===== config.mk =====
export PLATFORM = asap7
export DESIGN_NAME = gate_eval_pipe_flat
export DESIGN_NICKNAME = d
export VERILOG_FILES = /design/src/rtl/gate_eval_pipe_pkg.sv /design/src/rtl/gate_eval_pipe_if.sv /design/src/rtl/gate_eval_pipe_reg.sv /design/src/rtl/gate_eval_pipe.sv /design/src/flat_wrapper.sv
export SDC_FILE = /design/constraint.sdc
export NUM_CORES = 1
export LEC_CHECK = 0
export ABC_AREA = 1
export CAP_MARGIN = 0
export CORE_MARGIN = 3
export CORE_UTILIZATION = 60
export CORNER = BC
export CTS_BUF_LIST = BUFx8_ASAP7_75t_R
export DETAILED_ROUTE_END_ITERATION = 12
export DONT_BUFFER_PORTS = 1
export PLACE_DENSITY_LB_ADDON = 0.12
export SETUP_SLACK_MARGIN = 5.0
export SYNTH_ARGS = -nofsm -noshare
export SYNTH_HDL_FRONTEND = slang
export SYNTH_SLANG_ARGS = --single-unit

===== constraint.sdc =====
# times in ps, capacitances in fF
create_clock -name clk -period 940 [get_ports clk]
set_clock_uncertainty 15 [all_clocks]
set_input_delay 188 -clock clk [delete_from_list [all_inputs] [get_ports clk]]
set_output_delay 188 -clock clk [all_outputs]
set_load 5 [all_outputs]

===== src/rtl/gate_eval_pipe_pkg.sv =====
// Shared helpers for the gate evaluation pipeline: the two gate equations,
// a popcount over a bounded vector, and the tally ceiling.
package gate_eval_pkg;

    // Widest vector popcount() accepts; callers zero-extend into it.
    localparam int unsigned POP_MAX_W = 256;

    // Widest tally that cnt_max() can describe exactly.
    localparam int unsigned CNT_MAX_LIMIT_W = 64;

    // x output equation, one bit lane.
    function automatic logic gate_x(input logic a, input logic b, input logic c);
        return ~c ^ (a | b);
    endfunction

    // y output equation, one bit lane; reduces to a & b.
    function automatic logic gate_y(input logic a, input logic b);
        return (a | b) & (~(a & b) ^ (a | b));
    endfunction

    // Number of set bits; unused upper bits must be zero.
    function automatic int unsigned popcount(input logic [POP_MAX_W-1:0] v);
        int unsigned n;
        n = 0;
        for (int i = 0; i < POP_MAX_W; i++) begin
            if (v[i]) begin
                n++;
            end
        end
        return n;
    endfunction

    // All-ones value of a w-bit tally (2^w - 1).
    function automatic logic [CNT_MAX_LIMIT_W-1:0] cnt_max(input int unsigned w);
        logic [CNT_MAX_LIMIT_W-1:0] m;
        if (w >= CNT_MAX_LIMIT_W) begin
            m = '1;
        end else begin
            m = (64'd1 << w) - 64'd1;
        end
        return m;
    endfunction

endpackage


===== src/rtl/gate_eval_pipe_if.sv =====
// Operand/result handshake bundle between source, pipeline and sink.
interface gate_eval_pipe_if #(
    parameter int WIDTH = 8
);
    localparam int XO_W = $clog2(WIDTH + 1);

    logic             in_valid;
    logic             in_ready;
    logic [WIDTH-1:0] a;
    logic [WIDTH-1:0] b;
    logic [WIDTH-1:0] c;
    logic             out_valid;
    logic             out_ready;
    logic [WIDTH-1:0] x;
    logic [WIDTH-1:0] y;
    logic [XO_W-1:0]  x_ones;

    // Source/sink side driving operands and accepting results.
    modport master (
        output in_valid, a, b, c, out_ready,
        input  in_ready, out_valid, x, y, x_ones
    );

    // Pipeline side.
    modport slave (
        input  in_valid, a, b, c, out_ready,
        output in_ready, out_valid, x, y, x_ones
    );

endinterface


===== src/rtl/gate_eval_pipe_reg.sv =====
// Generic one-entry valid/ready register slice. Loads when empty or when the
// held entry leaves in the same cycle; data only changes on an accepted beat
// so a stalled output stays stable.
module pipe_reg #(
    parameter int DW = 8
) (
    input  logic          clk,
    input  logic          rst,
    input  logic          in_valid_i,
    output logic          in_ready_o,
    input  logic [DW-1:0] in_data_i,
    output logic          out_valid_o,
    input  logic          out_ready_i,
    output logic [DW-1:0] out_data_o
);

    logic          valid_q;
    logic          valid_d;
    logic [DW-1:0] data_q;
    logic [DW-1:0] data_d;

    assign in_ready_o  = !valid_q || out_ready_i;
    assign out_valid_o = valid_q;
    assign out_data_o  = data_q;

    // Next-state: take a new beat whenever the slot is free or draining.
    always_comb begin
        valid_d = valid_q;
        data_d  = data_q;
        if (in_ready_o) begin
            valid_d = in_valid_i;
            if (in_valid_i) begin
                data_d = in_data_i;
            end
        end
    end

    // Slot register with synchronous reset that discards any held beat.
    always_ff @(posedge clk) begin
        if (rst) begin
            valid_q <= 1'b0;
            data_q  <= '0;
        end else begin
            valid_q <= valid_d;
            data_q  <= data_d;
        end
    end

endmodule


===== src/rtl/gate_eval_pipe.sv =====
// Two-stage bitwise gate evaluator with backpressure and a saturating
// tally of set bits in x over all delivered results.
module gate_eval_pipe
    import gate_eval_pkg::*;
#(
    parameter int WIDTH = 8,
    parameter int CNT_W = 16
) (
    input  logic             clk,
    input  logic             rst,
    gate_eval_pipe_if.slave  bus,
    input  logic             clr_tally,
    output logic [CNT_W-1:0] tally
);

    localparam int XO_W  = $clog2(WIDTH + 1);
    localparam int S1_W  = 3 * WIDTH;
    localparam int S2_W  = 2 * WIDTH + XO_W;
    // Sum is wide enough for both operands plus a carry, so the clamp is exact.
    localparam int SUM_W = ((CNT_W > XO_W) ? CNT_W : XO_W) + 1;
    localparam logic [SUM_W-1:0] CNT_MAX = SUM_W'(cnt_max(CNT_W));

    logic             s1_in_ready;
    logic             s1_valid;
    logic [S1_W-1:0]  s1_in_data;
    logic [S1_W-1:0]  s1_data;
    logic             s2_in_ready;
    logic             s2_valid;
    logic [S2_W-1:0]  s2_in_data;
    logic [S2_W-1:0]  s2_data;

    logic [WIDTH-1:0] or_ab;
    logic [WIDTH-1:0] and_ab;
    logic [WIDTH-1:0] c_s1;
    logic [WIDTH-1:0] x_d;
    logic [WIDTH-1:0] y_d;
    logic [XO_W-1:0]  ones_d;
    logic [POP_MAX_W-1:0] pop_vec;

    logic [XO_W-1:0]  ones_q;
    logic             out_xfer;
    logic [CNT_W-1:0] tally_q;
    logic [CNT_W-1:0] tally_d;
    logic [SUM_W-1:0] tally_base;
    logic [SUM_W-1:0] tally_sum;

    assign s1_in_data = {bus.a | bus.b, bus.a & bus.b, bus.c};

    // in_ready is held low during reset so no beat is taken while flushing.
    assign bus.in_ready = !rst && s1_in_ready;

    pipe_reg #(
        .DW (S1_W)
    ) u_stage1 (
        .clk         (clk),
        .rst         (rst),
        .in_valid_i  (bus.in_valid),
        .in_ready_o  (s1_in_ready),
        .in_data_i   (s1_in_data),
        .out_valid_o (s1_valid),
        .out_ready_i (s2_in_ready),
        .out_data_o  (s1_data)
    );

    assign or_ab  = s1_data[S1_W-1 -: WIDTH];
    assign and_ab = s1_data[2*WIDTH-1 -: WIDTH];
    assign c_s1   = s1_data[WIDTH-1:0];

    // Stage-2 result. The gate functions see the registered terms directly:
    // (or|or) = or, and (or|and) = or with (or&and) = and, so the equations
    // give the same answer as on the raw operands.
    always_comb begin
        x_d     = '0;
        y_d     = '0;
        pop_vec = '0;
        for (int i = 0; i < WIDTH; i++) begin
            x_d[i] = gate_x(or_ab[i], or_ab[i], c_s1[i]);
            y_d[i] = gate_y(or_ab[i], and_ab[i]);
        end
        pop_vec[WIDTH-1:0] = x_d;
        ones_d = XO_W'(popcount(pop_vec));
    end

    assign s2_in_data = {x_d, y_d, ones_d};

    pipe_reg #(
        .DW (S2_W)
    ) u_stage2 (
        .clk         (clk),
        .rst         (rst),
        .in_valid_i  (s1_valid),
        .in_ready_o  (s2_in_ready),
        .in_data_i   (s2_in_data),
        .out_valid_o (s2_valid),
        .out_ready_i (bus.out_ready),
        .out_data_o  (s2_data)
    );

    assign bus.out_valid = s2_valid;
    assign bus.x         = s2_data[S2_W-1 -: WIDTH];
    assign bus.y         = s2_data[WIDTH+XO_W-1 -: WIDTH];
    assign ones_q        = s2_data[XO_W-1:0];
    assign bus.x_ones    = ones_q;

    assign out_xfer = s2_valid && bus.out_ready;

    // Tally next-state: clear takes effect before a same-cycle transfer adds in.
    always_comb begin
        tally_d    = tally_q;
        tally_base = clr_tally ? '0 : SUM_W'(tally_q);
        tally_sum  = tally_base + SUM_W'(ones_q);
        if (out_xfer) begin
            tally_d = (tally_sum > CNT_MAX) ? CNT_MAX[CNT_W-1:0] : tally_sum[CNT_W-1:0];
        end else if (clr_tally) begin
            tally_d = '0;
        end
    end

    // Tally register.
    always_ff @(posedge clk) begin
        if (rst) begin
            tally_q <= '0;
        end else begin
            tally_q <= tally_d;
        end
    end

    assign tally = tally_q;

endmodule


===== src/flat_wrapper.sv =====
// flat-port wrapper written by rule: the top's interface ports become plain ports
module gate_eval_pipe_flat import gate_eval_pkg::*;
#(
    parameter int WIDTH = 8,
    parameter int CNT_W = 16
)
  (clk, rst, clr_tally, tally, bus_in_valid, bus_a, bus_b, bus_c, bus_out_ready, bus_in_ready, bus_out_valid, bus_x, bus_y, bus_x_ones);
  gate_eval_pipe_if #(.WIDTH(WIDTH)) bus_i ();
  input  logic clk;
  input  logic rst;
  input  logic clr_tally;
  output logic [CNT_W-1:0] tally;
  input wire logic [$bits(bus_i.in_valid)-1:0] bus_in_valid;
  input wire logic [$bits(bus_i.a)-1:0] bus_a;
  input wire logic [$bits(bus_i.b)-1:0] bus_b;
  input wire logic [$bits(bus_i.c)-1:0] bus_c;
  input wire logic [$bits(bus_i.out_ready)-1:0] bus_out_ready;
  output wire logic [$bits(bus_i.in_ready)-1:0] bus_in_ready;
  output wire logic [$bits(bus_i.out_valid)-1:0] bus_out_valid;
  output wire logic [$bits(bus_i.x)-1:0] bus_x;
  output wire logic [$bits(bus_i.y)-1:0] bus_y;
  output wire logic [$bits(bus_i.x_ones)-1:0] bus_x_ones;
  assign bus_i.in_valid = bus_in_valid;
  assign bus_i.a = bus_a;
  assign bus_i.b = bus_b;
  assign bus_i.c = bus_c;
  assign bus_i.out_ready = bus_out_ready;
  assign bus_in_ready = bus_i.in_ready;
  assign bus_out_valid = bus_i.out_valid;
  assign bus_x = bus_i.x;
  assign bus_y = bus_i.y;
  assign bus_x_ones = bus_i.x_ones;
  gate_eval_pipe #(.WIDTH(WIDTH), .CNT_W(CNT_W)) u_core (.clk(clk), .rst(rst), .bus(bus_i), .clr_tally(clr_tally), .tally(tally));
endmodule

### Word-level counts from Yosys, hierarchy flattened

Cells that the tools add are included.

| storage, ports and cells | value |
|---|---|
| bits in registers | 62 |
| output and inout port bits | 38 |
| logic and storage cells | 94 |

| cells by class | value |
|---|---|
| reduce and logical (&&, ||, !) cells | 10 |
| bitwise operators | 58 |
| $lt $le $gt $ge | 1 |
| multiplexer cells | 12 |
| add/subtract/negate cells | 8 |

Operators with widths:

| cell | count |
|---|---|
| $mux W16 | 4 |
| $mux W4 | 7 |
| $add A4 B1 Y4 const B | 6 |
| $add A17 B4 Y17 | 1 |
| $gt A17 B16 Y1 const B | 1 |
| $and A1 B1 Y1 | 16 |
| $not A1 Y1 | 16 |
| $xor A1 B1 Y1 | 16 |
| $and A8 B8 Y8 | 1 |
| $or A1 B1 Y1 | 8 |
| $or A8 B8 Y8 | 1 |
| $reduce_and A2 Y1 | 2 |
| $logic_not A1 Y1 | 3 |
| $add A1 B1 Y2 const B | 1 |
| $logic_and A1 B1 Y1 | 2 |
| $logic_or A1 B1 Y1 | 2 |
| $reduce_bool A2 Y1 | 1 |
| $mux W1 | 1 |

### Depth between registers and ports, before layout

Gate-level depths: netlist (run 1).

| logic depth | value |
|---|---|
| word-level depth | 17 |
| depth in mapped cells | 13 |

### Hierarchy

From an unflattened synthesis (run 1), not the netlist that was laid out.

| second synthesis, totals | value |
|---|---|
| cells, all modules | 472 |
| area, all modules | 58.116 µm² |

Modules (own cells, without submodules):

| module | instances | cells each | area an instance (µm²) | sequential area each (µm²) |
|---|---|---|---|---|
| gate_eval_pipe | 1 | 225 | 26.273 | 4.666 |
| pipe_reg at u_core.u_stage1 | 1 | 134 | 16.665 | 7.290 |
| pipe_reg at u_core.u_stage2 | 1 | 113 | 15.178 | 6.124 |

### Worst setup path before layout (run 1)

OpenSTA, ideal clock, no wires.

| timing path | value |
|---|---|
| path type | input-to-output |
| start | in bus_out_ready |
| end | out bus_in_ready |
| data required time | 737.0 ps |
| slack | 501.2 ps |
| stages | 3 |
| buffers on the path | 0 |
| data arrival time | 235.8 ps |
| path through | NOR2x1 AND2x2 NOR2x1 |

| between the ends | value |
|---|---|
| word-level cells in the longest chain between the ends | 3 |

Ends and longest elaborated chain:

| what | RTL line | text |
|---|---|---|
| start, declared | flat_wrapper.sv:17 | `input wire logic [$bits(bus_i.out_ready)-1:0] bus_out_ready;` |
| $logic_or A1 B1 Y1 (2 in a row) | gate_eval_pipe_reg.sv:22 | `assign in_ready_o = !valid_q \|\| out_ready_i;` |
| $logic_and A1 B1 Y1 | gate_eval_pipe.sv:50 | `assign bus.in_ready = !rst && s1_in_ready;` |
| end, declared | flat_wrapper.sv:18 | `output wire logic [$bits(bus_i.in_ready)-1:0] bus_in_ready;` |

No other way between the ends.

### Worst setup path in the final report (run 1)

Ends and elaborated chain as after synthesis.

==> run summary, run 1 <==
Req. time, crit path: 737 ps
Cell-internal power: 0.192 mW
Seq/Total Area, Yosys: 0.377
Avg Cell Area, Syn: 0.124 sq um
Total CTS buffers: 9
Most used cell, CP: NOR2x1
IO Pins: 67
Mapped cell area: 48.0 sq um
Outcome: complete, no violations
Final hold vios: 0
Mapped Cells: 386
Worst path arrival time: 239 ps
Final cell count without fillers: 451
HPWL after detailed placement: 740 um
Pwr/cell area: 5580 nW/um^2
Count of different cell masters after synthesis: 30
First-pass GRT wire length: 1.45 mm
Drt wl/cell: 2.10 um
Core Region: 77.0 sq um
Die Width: 14.9 um
Switching power share of the total: 0.321
Max-Cap Viols: 0
Fill cells: 442
Routed length on M3: 445 um
DR vias/cell: 6.68
DRC Markers: 0
Setup TNS: 0 ps
Fmax: 2.26 GHz
WL M2: 302 um
Worst Setup Path Type: in2out
Reg power frac: 0.400
M4 wire length: 137 um
Sw power: 0.0909 mW
Worst-margin pin slew: 214 ps
Tcrit/Tclk final: 0.470
Share of cells above drive strength 1: 0.292
CTS clk-pin slew, worst paths: 12 ps
Crit path max-delay family: simple AND/OR/NAND/NOR gates
Post-CTS Setup Inserts: 0
CTS tree: done
Cells after DPL: 435
Crit path max fanout: 3
Row cnt: 32
DRT Pass-1 Iters: 4
Startpoint types: input port
GRT Overall Usage: 0.0509
Max H-tree Level: 3
Flop2flop setup slack: 621 ps
CTS Sinks: 62
RD Place Congestion: 0.520
DR vias: 3012
Gr ovfl total: 0
Setup-failing EPs final: 0
Diode count: 0
Clk pwr share: 0.322
Largest net degree at the start of global routing: 46
Final wirelength: 948 um
Slew Limit Fails: 0
Worst path cell trace: NOR2x1 -> AND2x2 -> NOR2x1
Hold_buf cts: 0
I/O Buffers: 0
Resized Gates After CTS: 0
Vias in the first global route: 2868
Syn. warnings: 1
Hold WC Path Type: reg2reg
CP max stage cell: AND2x2
DRT iter0 DRCs: 79
RSZ-0062 raised after global routing: no
Crit path time final: 442 ps
Post-Synthesis Net Count: 418
Initial Util: 0.623
Clock Path Buffers: 2
Leak: 31.0 nW
Comb power frac: 0.279
Die extent in y: 14.9 um
CTS root buf: BUFx8
P&R area growth vs syn: 5.90%
Max incr delay on CP: 22 ps
CP Capture Type: output port
Die Area: 223 sq um
Peak supply drop: 1.33 mV
Yosys reg bits: 62
CP bufs+invs: 0
Clk Latency, worst-skew pair: 41 ps
Fin nets: 414
ANT nets after route: 0
Slew HR: 0.331
state kept, by name, indices dropped and copies added, names as in the netlist:
signal	flops
u_core.tally	16
u_core.u_stage2.out_data_o	20
u_core.u_stage2.out_valid_o	1
u_core.u_stage1.out_valid_o	1
u_core.u_stage1.out_data_o	24
metal layers:
metal	vias up	part of all wire	global-route usage
M1	1225	-	-
M2	1596	0.32	0.0854
M3	138	0.47	0.0997
M4	53	0.14	0.0405
M5	0	0.065	0.0249
M6	0	0	0
M7	-	0	0
layout by cell type, fill, tap and decap left out, drive strengths merged:
cell,Yosys,routed
FA,3,3
OA21,21,21
INV,78,85
OA211,32,32
AND4,1,1
OAI21,10,10
XOR2,12,12
NOR2,29,29
AO21,28,28
BUF,15,9
AND3,3,3
AOI21,25,25
MAJ,1,1
OR2,2,2
AND2,8,8
XNOR2,7,7
DFFHQN,62,62
OR3,9,9
NAND3,2,2
NOR3,2,2
OR4,2,2
NAND2,34,34
power by group through the flow:
stage | combinational [mW] | sequential, mW | clock (mW)
CTS | 0.0796 | 0.113 | 0.0917
floorplan | 0.0761 | 0.116 | 0
global route | 0.0824 | 0.113 | 0.0950
finish | 0.0790 | 0.113 | 0.0911
detailed placement | 0.0795 | 0.116 | 0
global placement | 0.0787 | 0.116 | 0
path summary, 6_finish.rpt:
kind,from,end,cells after the start
max reg2reg,u_core.u_stage1.out_data_o[17],u_core.u_stage2.out_data_o[2],13
max,bus_out_ready,bus_in_ready,3
min reg2reg,u_core.u_stage2.out_data_o[15],u_core.u_stage2.out_data_o[15],1
min,u_core.u_stage2.out_data_o[15],u_core.u_stage2.out_data_o[15],1
Yosys cell counts (all sizes together):
cell type,n,area (sq um)
INV,78,3.59
DFFHQN,62,18.1
NAND2,34,3.21
OA211,32,3.73
NOR2,29,2.77
AO21,28,2.45
AOI21,25,2.92
OA21,21,2.14
BUF,15,1.21
XOR2,12,1.92
OAI21,10,1.17
OR3,9,0.787
AND2,8,0.700
XNOR2,7,1.12
AND3,3,0.262
FA,3,0.612
NAND3,2,0.321
NOR3,2,0.321
OR2,2,0.204
OR4,2,0.204
AND4,1,0.102
MAJ,1,0.131
through the flow:
| stage | area, sq um | utilization | hold WS [ps] | setup slack [ps] | power [mW] |
|---|---|---|---|---|---|
| after global placement | 48.6 | 0.631 | 20.9 | 497 | 0.195 |
| after CTS | 50.8 | 0.660 | 21.5 | 497 | 0.285 |
| after floorplan | 48.0 | - | 20.1 | 501 | 0.192 |
| after detailed placement | 48.6 | 0.631 | 21.2 | 496 | 0.196 |
| after global routing | 50.8 | 0.660 | 23.5 | 495 | 0.291 |
| final | 50.8 | 0.660 | 21.3 | 498 | 0.283 |
cell type report:
class	instances	area (sq um)	share of cell area
Tap cell	64	1.87	0.0367
Sequential cell	62	18.1	0.356
Clock inverter	7	0.598	0.0118
Clock buffer	9	1.57	0.0310
Inverter	78	3.59	0.0706
Multi-Input combinational cell	231	25.1	0.494
kinds of logic after synthesis:
family,after synthesis,share of synthesized area
xor gates and xnor gates,19,0.0635
DFF,62,0.377
buffers and inverters,93,0.100
AOI/OAI and AO/OA,116,0.259
and+or+nand+nor,92,0.185
adders and majority gates,4,0.0155
Note: power is estimated with default switching activity, not from simulation.
==> inputs of run 2 (changes only) <==
==> constraint.sdc (replaced) <==
# times in ps, capacitances in fF
create_clock -name clk -period 420 [get_ports clk]
set_clock_uncertainty 15 [all_clocks]
set_input_delay 84 -clock clk [delete_from_list [all_inputs] [get_ports clk]]
set_output_delay 84 -clock clk [all_outputs]
set_load 5 [all_outputs]
==> run 2 against run 1 <==
Net effect: worst hold slack improved by 0.23 ps; combinational power rose by 120%; routed wire length grew 2.1%.
==> run summary, run 2 (synthesized netlist as in run 1, its figures left out) <==
Outcome: complete, no violations
Commonest cells after routing, fill and taps aside: INVx1, DFFHQNx1, OA211x2, NAND2x1, AO21x1
CP Capture Type: flop
Worst Setup Path Type: reg2reg
GRT Overall Usage: 0.0526 (+0.00165)
Die extent in y: 14.9 um (unchanged)
ANT nets after route: 0 (unchanged)
Fmax: 3.17 GHz
Hold path cells: 1 (unchanged)
I/O Buffers: 0 (unchanged)
Startpoint types: flop
Reg-to-Reg Start: u_core.u_stage1.out_data_o[1]
Max FFs per register: 24 (unchanged)
Die Width: 14.9 um (unchanged)
DR vias/cell: 6.82 (+2.1%)
RSZ-0062 raised after global routing: no
Clk Latency, worst-skew pair: 40 ps (about the same)
Final cell count without fillers: 453 (+0.44%)
DR vias: 3089 (+2.6%)
Total CTS buffers: 9 (unchanged)
Setup TNS: 0 ps (unchanged)
Leak: 31.1 nW (+0.55%)
Slew HR: 0.358 (+0.0264)
Min-delay src: u_core.u_stage2.out_data_o[16]
Cell-internal power: 0.437 mW (+130%)
DRT iter0 DRCs: 82 (+3.8%)
Largest net degree at the start of global routing: 46 (unchanged)
P&R area growth vs syn: 6.29%
Slew Limit Fails: 0 (unchanged)
Sw power: 0.198 mW (+120%)
Setup-failing EPs final: 0 (unchanged)
Row cnt: 32 (unchanged)
Most used cell, CP: XOR2x2
Crit path time final: 315 ps
Fin nets: 416 (+0.48%)
First-pass GRT wire length: 1.50 mm (+3.1%)
Max H-tree Level: 3 (unchanged)
Reg power frac: 0.399 (about the same)
Final hold vios: 0 (unchanged)
Hold WC Path Type: reg2reg
Pwr/cell area: 12500 nW/um^2 (+120%)
WL M2: 290 um (-4.0%)
Flop2flop setup slack: 105 ps (-517 ps)
Tcrit/Tclk final: 0.751
Setup slack after placement: 100 ps (-395 ps)
Core Region: 77.0 sq um (unchanged)
Worst-margin pin slew: 206 ps (-8.46 ps)
DRT Pass-1 Iters: 4 (unchanged)
Final wirelength: 968 um (+2.1%)
CP max stage cell: DFFHQNx1
Diode count: 0 (unchanged)
Die Area: 223 sq um (unchanged)
Final worst setup slack: 105 ps (-393 ps)
HPWL after detailed placement: 766 um (+3.4%)
Comb power frac: 0.279 (about the same)
Switching power share of the total: 0.312 (-0.00943)
R2R depth: 13 (unchanged)
Vias in the first global route: 2915 (+1.6%)
Peak supply drop: 3.98 mV (+200%)
Cells after DPL: 437 (+0.46%)
RD Place Congestion: 0.530 (+1.8%)
Req. time, crit path: 436 ps (-301 ps)
Share of cells above drive strength 1: 0.296 (+0.00364)
Commonest non-fill, non-tap cell in the layout: INVx1
Clock Path Buffers: 2 (unchanged)
R2R Path End: u_core.u_stage2.out_data_o[2]
IO Pins: 67 (unchanged)
CTS Sinks: 62 (unchanged)
M4 wire length: 152 um (+11%)
Drt wl/cell: 2.14 um (+1.7%)
Post-CTS Setup Inserts: 0 (unchanged)
Hold_buf cts: 0 (unchanged)
Routed length on M3: 464 um (+4.3%)
DRC Markers: 0 (unchanged)
CTS root buf: BUFx8
Resized Gates After CTS: 0 (unchanged)
Initial Util: 0.623 (unchanged)
CTS tree: done
Worst path arrival time: 332 ps (+92 ps)
Clk pwr share: 0.322 (about the same)
Max-Cap Viols: 0 (unchanged)
Worst path cell trace: XNOR2x2 -> XOR2x2 -> XOR2x2 -> FAx1 -> INVx1 -> OR2x2 -> FAx1 -> INVx1 -> XOR2x2 -> NAND2x1 -> NAND2x1 -> OAI21x1 -> AOI21x1
Hold endpoint: u_core.u_stage2.out_data_o[16]
Crit path max fanout: 3 (unchanged)
Max incr delay on CP: 42 ps (+20 ps)
Gr ovfl total: 0 (unchanged)
CTS clk-pin slew, worst paths: 11 ps (about the same)
[run 2: changes by cell type in the layout (fill, tap and decap cells not counted), sizes merged]
cell	previous run	this run
BUF	9	12
INV	85	84
[run 2: routing by layer]
layer,global-route usage,up-vias
M7,0,-
M3,0.105,185
M1,-,1229
M4,0.0405,46
M2,0.0875,1627
M6,0,0
M5,0.0246,2
[run 2: worst max-delay path by stage]
stage,from,slack (ps),end
floorplan,u_core.u_stage1.out_data_o[1],112,u_core.u_stage2.out_data_o[2]
global placement,u_core.u_stage1.out_data_o[1],107,u_core.u_stage2.out_data_o[2]
detailed placement,u_core.u_stage1.out_data_o[1],100,u_core.u_stage2.out_data_o[2]
CTS,u_core.u_stage1.out_data_o[1],104,u_core.u_stage2.out_data_o[2]
global route,u_core.u_stage1.out_data_o[1],94,u_core.u_stage2.out_data_o[2]
finish,u_core.u_stage1.out_data_o[1],105,u_core.u_stage2.out_data_o[2]
[run 2: cell type report]
type	instances	area, sq um
clock inverters	6	0.437
inverters	78	3.59
well taps	64	1.87
multi-input cells	231	25.1
fillers	458	26.0
flip-flops and latches	62	18.1
repair buffers	2	0.175
clock buffers	10	1.75
[run 2: stage by stage]
stage / power (mW) / util / hold WS [ps] / instance area, sq um
after floorplan: 0.429 / - / 20.1 / 48.0
after global placement: 0.436 / 0.634 / 20.8 / 48.8
after detailed placement: 0.438 / 0.634 / 21.2 / 48.8
after CTS: 0.639 / 0.662 / 21.5 / 51.0
after global routing: 0.653 / 0.662 / 23.1 / 51.0
final: 0.635 / 0.662 / 21.5 / 51.0
[run 2: critical path: cells and delay by family, from the launching register on]
family	cells	cell delay (ps)
fa+ha+maj	2	56
compound gates	2	19
flops	1	42
simple gates	3	38
xor+xnor	4	110
buf+inv	2	26
[run 2: power groups by stage]
stage	clock [mW]	combinational (mW)	sequential (mW)
2_1_floorplan	0	0.170	0.259
3_3_place_gp	0	0.176	0.260
3_5_place_dp	0	0.179	0.260
6_report	0.205	0.177	0.253
5_1_grt	0.214	0.185	0.254
4_1_cts	0.207	0.179	0.254
